<file path="src/rtl/fu_gst_dec19.sv">
// ---------------------------------------------------------------------------
// fu_gst_dec19 -- multi-cycle 19-bit decrementer.
//
// Takes an operand in_a and a step count in_k (0..7). It subtracts one per
// BUSY cycle and presents in_a - in_k with a borrow flag and a zero flag.
// Vectors are numbered [1:19] with bit 1 the MSB; in_k is [0:2] with bit 0
// the MSB.
//
// Handshake: a transfer happens on a rising nclk edge where valid and ready
// are both 1. The input side is ready only in IDLE and the output side is
// valid only in DONE, so an operand is never accepted in the same cycle a
// result leaves. in_val with in_rdy=0 is legal and captures nothing.
//
// Ports:
//   nclk      clock, rising edge
//   rst_b     asynchronous active-low reset
//   flush     synchronous abort; drops any operation in progress
//   in_val    operand valid           in_rdy   block can accept an operand
//   in_a      operand [1:19]          in_k     decrement steps [0:2]
//   out_val   result valid            out_rdy  consumer accepts result
//   out_o     result [1:19]           out_brw  a step was taken with acc=0
//   out_zero  out_o == 0
//   dbg_state FSM state (0 IDLE, 1 BUSY, 2 DONE)
//
// Build option: define FU_GST_DEC19_SAT_EN to saturate at zero instead of
// wrapping to 0x7FFFF when a step is taken with the accumulator at zero.
// ---------------------------------------------------------------------------
module fu_gst_dec19 (
    input  logic        nclk,
    input  logic        rst_b,
    input  logic        flush,
    input  logic        in_val,
    output logic        in_rdy,
    input  logic [1:19] in_a,
    input  logic [0:2]  in_k,
    output logic        out_val,
    input  logic        out_rdy,
    output logic [1:19] out_o,
    output logic        out_brw,
    output logic        out_zero,
    output logic [1:0]  dbg_state
);

    typedef enum logic [1:0] {
        IDLE = 2'd0,
        BUSY = 2'd1,
        DONE = 2'd2
    } state_t;

    state_t      state, state_n;
    logic [1:19] acc, acc_n;
    logic [0:2]  cnt, cnt_n;
    logic        brw, brw_n;
    logic        acc_is_zero;
    logic [1:19] acc_step;

    assign acc_is_zero = (acc == 19'd0);

    // Value of one BUSY step; only the acc==0 case differs between builds.
`ifdef FU_GST_DEC19_SAT_EN
    assign acc_step = acc_is_zero ? 19'd0 : acc - 19'd1;
`else
    assign acc_step = acc - 19'd1;
`endif

    always_ff @(posedge nclk or negedge rst_b) begin
        if (!rst_b) begin
            state <= IDLE;
            acc   <= 19'd0;
            cnt   <= 3'd0;
            brw   <= 1'b0;
        end else begin
            state <= state_n;
            acc   <= acc_n;
            cnt   <= cnt_n;
            brw   <= brw_n;
        end
    end

    always_comb begin
        state_n = state;
        acc_n   = acc;
        cnt_n   = cnt;
        brw_n   = brw;

        unique case (state)
            IDLE: begin
                if (in_val) begin
                    acc_n   = in_a;
                    cnt_n   = in_k;
                    brw_n   = 1'b0;
                    state_n = (in_k == 3'd0) ? DONE : BUSY;
                end
            end
            BUSY: begin
                acc_n = acc_step;
                if (acc_is_zero) begin
                    brw_n = 1'b1;
                end
                cnt_n = cnt - 3'd1;
                if (cnt == 3'd1) begin
                    state_n = DONE;
                end
            end
            DONE: begin
                if (out_rdy) begin
                    state_n = IDLE;
                end
            end
            default: begin
                state_n = IDLE;
            end
        endcase

        // Abort wins over every other transition; the result is discarded.
        if (flush) begin
            state_n = IDLE;
            acc_n   = 19'd0;
            cnt_n   = 3'd0;
            brw_n   = 1'b0;
        end
    end

    // Result fields read as zero unless a result is actually being offered.
    always_comb begin
        in_rdy    = (state == IDLE);
        out_val   = (state == DONE);
        out_o     = out_val ? acc : 19'd0;
        out_brw   = out_val & brw;
        out_zero  = out_val & acc_is_zero;
        dbg_state = state;
    end

endmodule

</file>
<file path="config.mk">
export PLATFORM = asap7
export DESIGN_NAME = fu_gst_dec19
export DESIGN_NICKNAME = d
export VERILOG_FILES = /design/src/rtl/fu_gst_dec19.sv
export SDC_FILE = /design/constraint.sdc
export NUM_CORES = 1
export LEC_CHECK = 0
export ABC_AREA = 1
export BUFFER_PORTS_ARGS = -buffer_cell BUFx4_ASAP7_75t_R
export CAP_MARGIN = 20
export CELL_PAD_IN_SITES_DETAIL_PLACEMENT = 1
export CELL_PAD_IN_SITES_GLOBAL_PLACEMENT = 2
export CORE_MARGIN = 0.5
export CORE_UTILIZATION = 38
export CORNER = BC
export DETAILED_ROUTE_END_ITERATION = 6
export PLACE_DENSITY_LB_ADDON = 0.1
export SLEW_MARGIN = 20
export SYNTH_ARGS = -nofsm -noshare
export SYNTH_HDL_FRONTEND = slang
export SYNTH_SLANG_ARGS = --single-unit
</file>
<file path="constraint.sdc">
# times in ps, capacitances in fF
create_clock -name nclk -period 530 [get_ports nclk]
set_input_delay 106 -clock nclk [delete_from_list [all_inputs] [get_ports nclk]]
set_output_delay 106 -clock nclk [all_outputs]
set_load 2 [all_outputs]
</file>
# Word-level counts from Yosys, hierarchy flattened
# Index checks and enable logic that the tools add are counted.
# W data, S select, Z words.
[op_classes] add_sub_neg=2 eq_ne=7 muxes=17 bitwise_logic=2 n_reduce_logical=7
[ops] operator="$mux W19" count=3
[ops] operator="$pmux W19 S2" count=1
[ops] operator="$logic_not A19 Y1" count=1
[ops] operator="$sub A19 B1 Y19 const B" count=1
[ops] operator="$mux W2" count=5
[ops] operator="$ne A3 B3 Y1 const B" count=3
[ops] operator="$mux W3" count=2
[ops] operator="$pmux W2 S3" count=1
[ops] operator="$pmux W3 S2" count=1
[ops] operator="$reduce_and A3 Y1" count=2
[ops] operator="$eq A3 B1 Y1 const B" count=1
[ops] operator="$logic_not A3 Y1" count=1
[ops] operator="$mux W1" count=3
[ops] operator="$ne A3 B2 Y1 const B" count=1
[ops] operator="$reduce_bool A3 Y1" count=1
[ops] operator="$sub A3 B1 Y3 const B" count=1
[ops] operator="$and A1 B1 Y1" count=2
[ops] operator="$eq A2 B1 Y1 const B" count=1
[ops] operator="$eq A2 B2 Y1 const B" count=1
[ops] operator="$logic_not A2 Y1" count=1
[ops] operator="$pmux W1 S2" count=1
[ops] operator="$reduce_and A2 Y1" count=1
[word_totals] reg_bits=25

# Longest topological paths before layout
# Gate-level depths: netlist of run 1.
[depth] word_depth=5 depth_mapped=9 depth_no_buf=8

# Worst setup path after synthesis of run 1
# No wires, ideal clock.
[synth_timing] path_type="register -> output" from="reg acc[19] (netlist bit)" to="out out_zero" t_arrival_ps=166.2 t_required_ps=424.0 setup_slack_ps=257.8 path_stages_with_launch=8 path_buffers=0 path_cell_list="DFFASRHQNx1 NAND2x2 NOR2x2 NAND2x2 NOR2x2 NAND2x2 NOR2x1 AND2x2"
[synth_via] elab_chain_cells=2
[synth_lines] element="from (decl)" line="51" source="logic [1:19] acc, acc_n;"
[synth_lines] element="from (signal assigned)" line="74" source="acc <= acc_n;"
[synth_lines] element="$logic_not A19 Y1" line="57" source="assign acc_is_zero = (acc == 19'd0);"
[synth_lines] element="$and A1 B1 Y1" line="130" source="out_zero = out_val & acc_is_zero;"
[synth_lines] element="to (decl)" line="40" source="output logic out_zero,"
# No other way between the ends.

# Final worst setup path of run 1
[layout_timing] from="reg state[0], in the netlist dbg_state[0]" to="out out_o[13] (netlist bit)"
[layout_via] elab_chain_cells=2
[layout_lines] element="from (decl)" line="50" source="state_t state, state_n;"
[layout_lines] element="from (signal assigned)" line="73" source="state <= state_n;"
[layout_lines] element="$eq A2 B2 Y1" line="127" source="out_val = (state == DONE);"
[layout_lines] element="$mux W19" line="128" source="out_o = out_val ? acc : 19'd0;"
[layout_lines] element="to (decl)" line="38" source="output logic [1:19] out_o,"
# No other way between the ends.

==> flow_summary_export.csv, run 1 <==
group,metric,value,unit
global_routing,grt_max_degree,29,
cells_and_area,layout_common_cells,"BUFx4, NAND2x1, INVx1",
drt,m3_length,341,um
timing,period_minus_slack,354,ps
power_and_ir_drop,p_per_area,15300,mW/mm^2
cells_and_area,area_growth_syn_to_layout,23.7,%
global_routing,grt_pass1_wl,1140,um
clock_network,max-clock-path-buffers,2,
worst_setup_path,r2r_end,"acc[10]",
clock_network,cts-root-buf,"BUFx2",
timing,hold_slack,41.5,ps
logic_synthesis,synth_area,30.5,sq um
worst_setup_path,reg2reg_from,"dbg_state[0]",
floorplan,die_x,9.96,um
flow_run,maxCapViolCount,0,
clock_network,clkTransAtPathRegs,34,ps
clock_network,h-tree-depth,1,
placement,dpl.hpwl,508,um
timing,fmax,2830,MHz
floorplan,fp.dieH,9.96,um
clock_network,cts_sinks,25,
clock_network,cts_buffers,3,
timing,rsz0062_at_grt,"no",
worst_setup_path,worstSetupStartpointType,"flip-flop",
drt,wl,692,um
cells_and_area,final_util,47.5,%
global_routing,grt_use_total,9.07,%
floorplan,placementRows,33,
logic_synthesis,synth_ff_type,"DFFASRHQNx1",
clock_network,insertion_delay,39,ps
drt,routedWlPerCell,1.83,um
timing,relSlewSlack,56.9,%
drt,routed-via-count,2399,
cells_and_area,drive_above_1_share,29.8,%
logic_synthesis,netlist_instances,247,
logic_synthesis,async_flop_share,100,%
cells_and_area,layout_commonest_cell,"BUFx4",
worst_setup_path,crit_path_start,"dbg_state[0]",
placement,port_buffers,51,
status,outcome,"completed",
timing,fin_crit_sh,66.7,%
logic_synthesis,seq_area_frac_synth,31.1,%
logic_synthesis,yosys_register_bits,25,
worst_setup_path,crit_type,"reg2out",
logic_synthesis,ys_warn_count,1,
drt,vias_per_cell,6.35,
worst_setup_path,arrival,248,ps
logic_synthesis,syn_avg_cell_area,0.123,sq um
floorplan,coreArea,79.4,sq um
worst_setup_path,ff2ff_setup_slack,235,ps
drt,wl_m2,290,um
hold_path,hold_class,"reg2reg",
floorplan,ios,52,
logic_synthesis,ys_types,30,
global_routing,first_global_vias,2414,
cells_and_area,diodes,0,
timing,worst_slew_pin_slew,138,ps
worst_setup_path,r2r_cells,6,
timing,hold_viol,0,
drt,drt_iter0_drc,33,
worst_setup_path,path_max_fanout,22,
floorplan,dieArea,99.2,sq um
timing,tns,0,ps
worst_setup_path,end_kind,"output port",
placement,gp_congestion,0.561,
drt,postRouteAntennaNets,0,
power_and_ir_drop,ir_worst_vdd,2720,uV
timing,skew,3.32,ps
clock_network,cts_tree,"built",
global_routing,overflow,0,
power_and_ir_drop,power.leakage,19.8,nW
floorplan,initial_core_util,38.4,%
timing,slew_viol_final,0,
clock_network,postCtsResizedCells,0,
drt,drt_first_pass_iters,2,
drt,wl_m4,41,um
clock_network,cts_hold_buf,0,
worst_setup_path,endpoint,"out_o[13]",
cells_and_area,layout.nets,340,
clock_network,cts_setup_buffers,0,
timing,setup_viol,0,
worst_setup_path,critPathRequiredTime,424,ps
drt,drc,0,
-- final cells by class --
cell class	instances	area [sq um]
Fill cell	577	41.7
Multi-Input combinational cell	173	18.0
Sequential cell	25	9.48
Timing Repair Buffer	51	5.21
Tap cell	66	1.92
Inverter	34	1.59
Tie cell	25	1.09
Clock buffer	4	0.452
-- Yosys cell counts (all sizes together) (6+ instances only) --
cell | n | share of area, %
AND3 | 17 | 4.9
DFFASRHQN | 25 | 31
NOR2 | 25 | 7.7
BUF | 14 | 4.6
OAI21 | 27 | 10
OA21 | 9 | 3.0
AO21 | 16 | 4.6
INV | 34 | 5.2
AOI21 | 6 | 2.3
AND2 | 8 | 2.3
NAND2 | 37 | 12
-- stage by stage --
step	power [W]	cell area (sq um)	setup WS (ps)	std cells
6_report	0.000578	37.7	176	378
5_1_grt	0.000603	37.7	164	378
4_1_cts	0.000582	37.7	174	378
3_5_place_dp	0.000538	37.3	223	374
3_3_place_gp	0.000535	37.3	227	374
2_1_floorplan	0.000489	31.6	258	271
-- routing by layer --
layer / share of wire (%) / up-vias / global-route usage, %
M7: 0 / - / 0
M6: 0 / 0 / 0
M4: 5.9 / 33 / 1.95
M3: 49 / 103 / 18.5
M1: - / 915 / -
M5: 2.7 / 0 / 2.07
M2: 42 / 1348 / 21.3
-- cell families after synthesis --
logic type / share of synthesized area (%)
compound gates: 25.8
xor+xnor: 2.63
buf+inv: 9.80
flops: 31.1
other cells: 0.143
simple gates: 30.5
-- report_power, final --
group / internal, W / switching (W)
clock network: 0.0000207 / 0.0000240
logic: 0.000156 / 0.000224
registers: 0.000102 / 0.0000508
total: 0.000278 / 0.000299
-- sequential cells by signal, indices dropped and copies added (netlist names) --
register,flops
acc,19
brw,1
cnt,3
dbg_state,2
-- worst max-delay path, stage by stage (launching register included) --
cell and delay, ps:
DFFASRHQNx1 99, INVx2 35, NOR2x1 18, INVx1 23, NOR2x1 10, BUFx4 22
-- how the worst min path moves through the flow --
stage               startpoint  end  slack, ps  cells past startpoint
finish                     brw  brw         41                      1
global route               brw  brw         43                      1
CTS                        brw  brw         42                      1
detailed placement         brw  brw         41                      1
global placement           brw  brw         41                      1
floorplan                  brw  brw         40                      1
(Power assumes the default switching activity.)
==> run 2, diff against run 1 <==
ABC_AREA = 0   (was 1)
CORE_UTILIZATION = 31   (was 38)
clock period = 290 ps   (was 530 ps; I/O delays follow)
==> run 2 against run 1 <==
Against the previous run: synthesized cell count shrank 13%; design area decreased by 5.4%; count of clock-buffer cells in the layout is the same; sequential power increased by 39%; wire length is 10% higher; first-iteration DRC count grew 24%; register-to-register slack worse by 180 ps; critical endpoint is now out_zero; highest routed layer unchanged.
==> flow_summary_export.csv, run 2 <==
group,metric,value,unit
status,outcome,"completed",
logic_synthesis,synth_area_leader_cell,"DFFASRHQNx1",
logic_synthesis,seq_area_frac_synth,34.5,%
logic_synthesis,ys_types,31,
cells_and_area,drive_above_1_share,33.9,%
timing,tns,0,ps
clock_network,h-tree-depth,1,
timing,rsz0062_at_grt,"no",
logic_synthesis,syn_avg_cell_area,0.127,sq um
timing,period_minus_slack,283,ps
global_routing,first_global_vias,2375,
clock_network,cts_sinks,25,
drt,routedWlPerCell,2.12,um
cells_and_area,layout_common_cells,"BUFx4, AO21x1, AND3x1",
power_and_ir_drop,ir_worst_vdd,3270,uV
floorplan,ios,52,
drt,drc,0,
power_and_ir_drop,finalPower,0.000791,W
timing,skew,3.55,ps
worst_setup_path,crit_type,"reg2out",
floorplan,placementRows,34,
floorplan,dieArea,109,sq um
drt,postRouteAntennaNets,0,
clock_network,cts-root-buf,"BUFx2",
floorplan,die_x,10.4,um
cells_and_area,layout.nets,320,
clock_network,max-clock-path-buffers,2,
flow_run,maxCapViolCount,0,
worst_setup_path,reg2reg_from,"dbg_state[0]",
global_routing,overflow,0,
timing,relSlewSlack,63.9,%
power_and_ir_drop,power.leakage,19.3,nW
cells_and_area,layout_commonest_cell,"BUFx4",
logic_synthesis,netlist_instances,216,
drt,drt_iter0_drc,41,
timing,fmax,3530,MHz
logic_synthesis,synth_area,27.5,sq um
timing,worst_slew_pin_slew,116,ps
drt,routed-via-count,2438,
worst_setup_path,end_kind,"output port",
timing,slew_viol_final,0,
global_routing,grt_max_degree,26,
placement,dpl.hpwl,546,um
hold_path,hold_class,"in2async",
clock_network,clkTransAtPathRegs,33,ps
logic_synthesis,ys_warn_count,1,
power_and_ir_drop,p_per_area,22200,mW/mm^2
drt,drt_first_pass_iters,3,
logic_synthesis,async_flop_share,100,%
logic_synthesis,synth_ff_type,"DFFASRHQNx1",
floorplan,coreArea,85.8,sq um
timing,hold_slack,21.9,ps
clock_network,postCtsResizedCells,0,
logic_synthesis,ys_top_cells_by_count,"AO21x1, AND3x1, DFFASRHQNx1, INVx1",
cells_and_area,area_growth_syn_to_layout,29.7,%
drt,wl,762,um
floorplan,initial_core_util,32.1,%
clock_network,insertion_delay,38,ps
worst_setup_path,critPathRequiredTime,232,ps
cells_and_area,final_util,41.6,%
timing,fin_crit_sh,97.6,%
placement,gp_congestion,0.542,
drt,vias_per_cell,6.77,
logic_synthesis,yosys_register_bits,25,
timing,setup_viol,0,
worst_setup_path,worstSetupStartpointType,"flip-flop",
cells_and_area,top_register,"acc",
clock_network,cts_buffers,3,
global_routing,grt_use_total,8.73,%
cells_and_area,diodes,0,
timing,hold_viol,0,
worst_setup_path,r2r_cells,5,
logic_synthesis,yosys-top-cells-area,"DFFASRHQNx1, AO21x1, AND3x1, AO32x1, OA21x2",
worst_setup_path,r2r_end,"acc[14]",
clock_network,cts_tree,"built",
worst_setup_path,ff2ff_setup_slack,54,ps
global_routing,grt_pass1_wl,1200,um
cells_and_area,largest_reg_flops,19,
worst_setup_path,path_max_fanout,6,
worst_setup_path,arrival,225,ps
floorplan,fp.dieH,10.4,um
placement,port_buffers,51,
logic_synthesis,synth_top_area_share,34.5,%
logic_synthesis,yosysMostFrequentCell,"AO21x1",
-- run 2: cell types whose count changed in the layout (fill, tap and decap cells not counted), moves of 5 or more --
| cell | before | now |
|---|---|---|
| OAI21x1 | 27 | 4 |
| NAND2x1 | 32 | 11 |
| AO21x1 | 15 | 32 |
| AND3x1 | 17 | 31 |
| BUFx3 | 0 | 11 |
| INVx1 | 29 | 19 |
| NOR2x1 | 22 | 12 |
| AO32x1 | 4 | 11 |
| NAND2x2 | 5 | 0 |
-- run 2: critical path, cell delays in order, from the launching register on --
cell and delay (ps):
DFFASRHQNx1 52, AND5x2 38, AND5x2 34, AND3x4 24
AND3x1 18, BUFx4 19
-- run 2: layout make-up --
type | count | area, sq um
clock buffers | 4 | 0.292
fillers | 604 | 50.1
inverters | 19 | 0.831
multi-input cells | 157 | 15.8
flip-flops and latches | 25 | 9.48
well taps | 68 | 1.98
tie cells | 25 | 1.09
repair buffers | 62 | 6.17
-- run 2: logic make-up after synthesis --
| group | Yosys count | synth area share, % |
|---|---|---|
| AND/OR/NAND/NOR | 84 | 29.8 |
| buffers and inverters | 33 | 7.79 |
| flip-flops | 25 | 34.5 |
| AO/OA/AOI/OAI | 73 | 27.8 |
| other | 1 | 0.159 |
-- run 2: worst max-delay path by stage --
stage,cells after the start,slack (ps),endpoint,start
finish,5,7,out_zero,acc[16]
global route,5,0.3,out_zero,acc[16]
CTS,5,2,out_zero,acc[9]
detailed placement,5,49,out_zero,acc[9]
global placement,5,50,out_zero,acc[9]
floorplan,4,63,out_zero,acc[18]
-- run 2: routing by layer --
layer,wire length [um],part of all wire [%],global-route usage (%),vias up
M7,0,0,0,-
M1,-,-,-,900
M2,318,42,22.4,1369
M5,14,1.8,1.54,0
M4,62,8.1,1.85,30
M6,0,0,0,0
M3,366,48,16.8,139
-- run 2: timing repair --
action,4_1_cts,5_1_grt
endpoints found under the setup margin,0,1
hold buffers,0,0
setup buffers,0,4
-- run 2: where the power goes --
group	total [W]	internal, W	switching [W]
combinational	0.000518	0.000242	0.000276
clock	0.0000605	0.0000186	0.0000419
sequential	0.000212	0.000163	0.0000489
-- run 2: per-stage QoR --
| step | instances | cell area [sq um] | setup WS [ps] |
|---|---|---|---|
| 3_5_place_dp | 352 | 35.0 | 49.1 |
| 2_1_floorplan | 240 | 28.5 | 62.9 |
| 3_3_place_gp | 352 | 35.0 | 49.8 |
| 4_1_cts | 356 | 35.3 | 1.83 |
| 5_1_grt | 360 | 35.7 | 0.301 |
| 6_report | 360 | 35.7 | 7.02 |
==> run 3, diff against run 2 <==
BUFFER_PORTS_ARGS = -buffer_cell BUFx2_ASAP7_75t_R   (was -buffer_cell BUFx4_ASAP7_75t_R)
==> run 3 against run 2 <==
Against the previous run: sequential cell count stayed put; hold slack better by 3.9 ps; sequential power is 2% higher; wire length is 0.39% lower; via count is 3.2% lower; largest cell class unchanged; final cell count is 0.56% lower; non-clock buffer count is 2 lower; register-to-register slack better by 2 ps; count of clock-buffer cells in the layout stayed put; clock skew is 0.19 ps higher; maximum frequency is 0.13% higher; worst setup slack better by 0.36 ps.
==> flow_summary_export.csv, run 3 (synthesis results as in run 2) <==
group,metric,value,unit
global_routing,overflow,0,
flow_run,maxCapViolCount,0,
global_routing,grt_pass1_wl,1170,um
timing,setup_viol,0,
placement,place_ws,47.0,ps
cells_and_area,largest_reg_flops,19,
clock_network,cts_tree,"built",
drt,routedWlPerCell,2.12,um
status,outcome,"completed",
timing,rsz0062_at_grt,"no",
drt,wl,759,um
worst_setup_path,crit_type,"reg2out",
clock_network,cts_hold_buf,0,
timing,fmax,3540,MHz
placement,port_buffers,51,
timing,skew,3.74,ps
timing,tns,0,ps
worst_setup_path,critPathRequiredTime,232,ps
placement,dpl.hpwl,553,um
drt,vias_per_cell,6.59,
clock_network,insertion_delay,38,ps
cells_and_area,drive_above_1_share,33.4,%
timing,hold_slack,25.8,ps
floorplan,coreArea,85.8,sq um
cells_and_area,layout.nets,318,
clock_network,cts_sinks,25,
drt,drt_first_pass_iters,3,
cells_and_area,diodes,0,
timing,slew_viol_final,0,
timing,hold_viol,0,
floorplan,ios,52,
worst_setup_path,arrival,225,ps
timing,fin_crit_sh,97.5,%
power_and_ir_drop,ir_worst_vdd,3720,uV
global_routing,grt_max_degree,26,
clock_network,cts_buffers,3,
timing,relSlewSlack,63.8,%
global_routing,first_global_vias,2300,
cells_and_area,top_register,"acc",
worst_setup_path,path_max_fanout,6,
hold_path,hold_class,"in2async",
worst_setup_path,reg2reg_from,"dbg_state[0]",
cells_and_area,layout_common_cells,"BUFx2, AO21x1, AND3x1",
floorplan,dieArea,109,sq um
drt,drc,0,
timing,period_minus_slack,283,ps
drt,routed-via-count,2361,
clock_network,clkTransAtPathRegs,33,ps
drt,postRouteAntennaNets,0,
global_routing,grt_use_total,8.60,%
worst_setup_path,crit_path_start,"acc[17]",
drt,drt_iter0_drc,53,
placement,gp_congestion,0.529,
clock_network,cts-root-buf,"BUFx2",
floorplan,initial_core_util,32.1,%
power_and_ir_drop,p_per_area,22600,mW/mm^2
floorplan,placementRows,34,
cells_and_area,area_growth_syn_to_layout,23.7,%
floorplan,die_x,10.4,um
floorplan,fp.dieH,10.4,um
power_and_ir_drop,finalPower,0.000768,W
cells_and_area,layout_commonest_cell,"BUFx2",
worst_setup_path,worstSetupStartpointType,"flip-flop",
power_and_ir_drop,power.leakage,17.3,nW
clock_network,h-tree-depth,1,
timing,worst_slew_pin_slew,116,ps
worst_setup_path,end_kind,"output port",
clock_network,max-clock-path-buffers,2,
timing,setup_ws,7.39,ps
[run 3: changes by cell type in the layout (fill, tap and decap cells not counted), sizes merged]
cell  change
BUF       -2
[run 3: metrics by stage]
step,cell area [sq um],utilization (%),std cells
2_1_floorplan,28.5,-,240
3_3_place_gp,33.5,39.0,351
3_5_place_dp,33.5,39.0,351
4_1_cts,33.8,39.4,355
5_1_grt,34.0,39.7,358
6_report,34.0,39.7,358
[run 3: what timing repair did]
action / in CTS / in global routing
resized for setup: 0 / 0
endpoints found under the setup margin: 0 / 1
setup buffers: 0 / 3
[run 3: path summary, 6_finish.rpt]
| check | end | slack, ps | cells after the start |
|---|---|---|---|
| worst min register to register | acc[1] | 50 | 1 |
| worst max-delay path | out_zero | 7 | 5 |
| min in group nclk | cnt[0] | 31 | 2 |
| worst min-delay path | acc[6] | 26 | 1 |
| max in group asynchronous | acc[18] | 242 | 1 |
| worst max register to register | acc[16] | 56 | 5 |
[run 3: critical path, stage by stage, from the launching register on]
cell	delay, ps
DFFASRHQNx1	55
AND5x2	38
AND5x2	35
AND3x4	24
AND3x1	18
BUFx2	15
[run 3: power by group]
| group | leakage [nW] | internal, W | switching (W) |
|---|---|---|---|
| Combinational | 14.5 | 0.000222 | 0.000270 |
| Sequential | 2.66 | 0.000163 | 0.0000528 |
| Clock | 0.174 | 0.0000186 | 0.0000419 |
[run 3: layer usage]
metal / share of wire [%] / global-route usage (%) / wire, um
M2: 44 / 21.4 / 336
M5: 2.0 / 1.65 / 15
M7: 0 / 0 / 0
M3: 46 / 16.6 / 352
M4: 7.2 / 2.22 / 55
M6: 0 / 0 / 0
[run 3: layout make-up]
class | instances | area [sq um]
tie cells | 25 | 1.09
fillers | 576 | 51.7
well taps | 68 | 1.98
flip-flops and latches | 25 | 9.48
inverters | 19 | 0.831
multi-input cells | 157 | 15.8
clock buffers | 4 | 0.292
repair buffers | 60 | 4.51
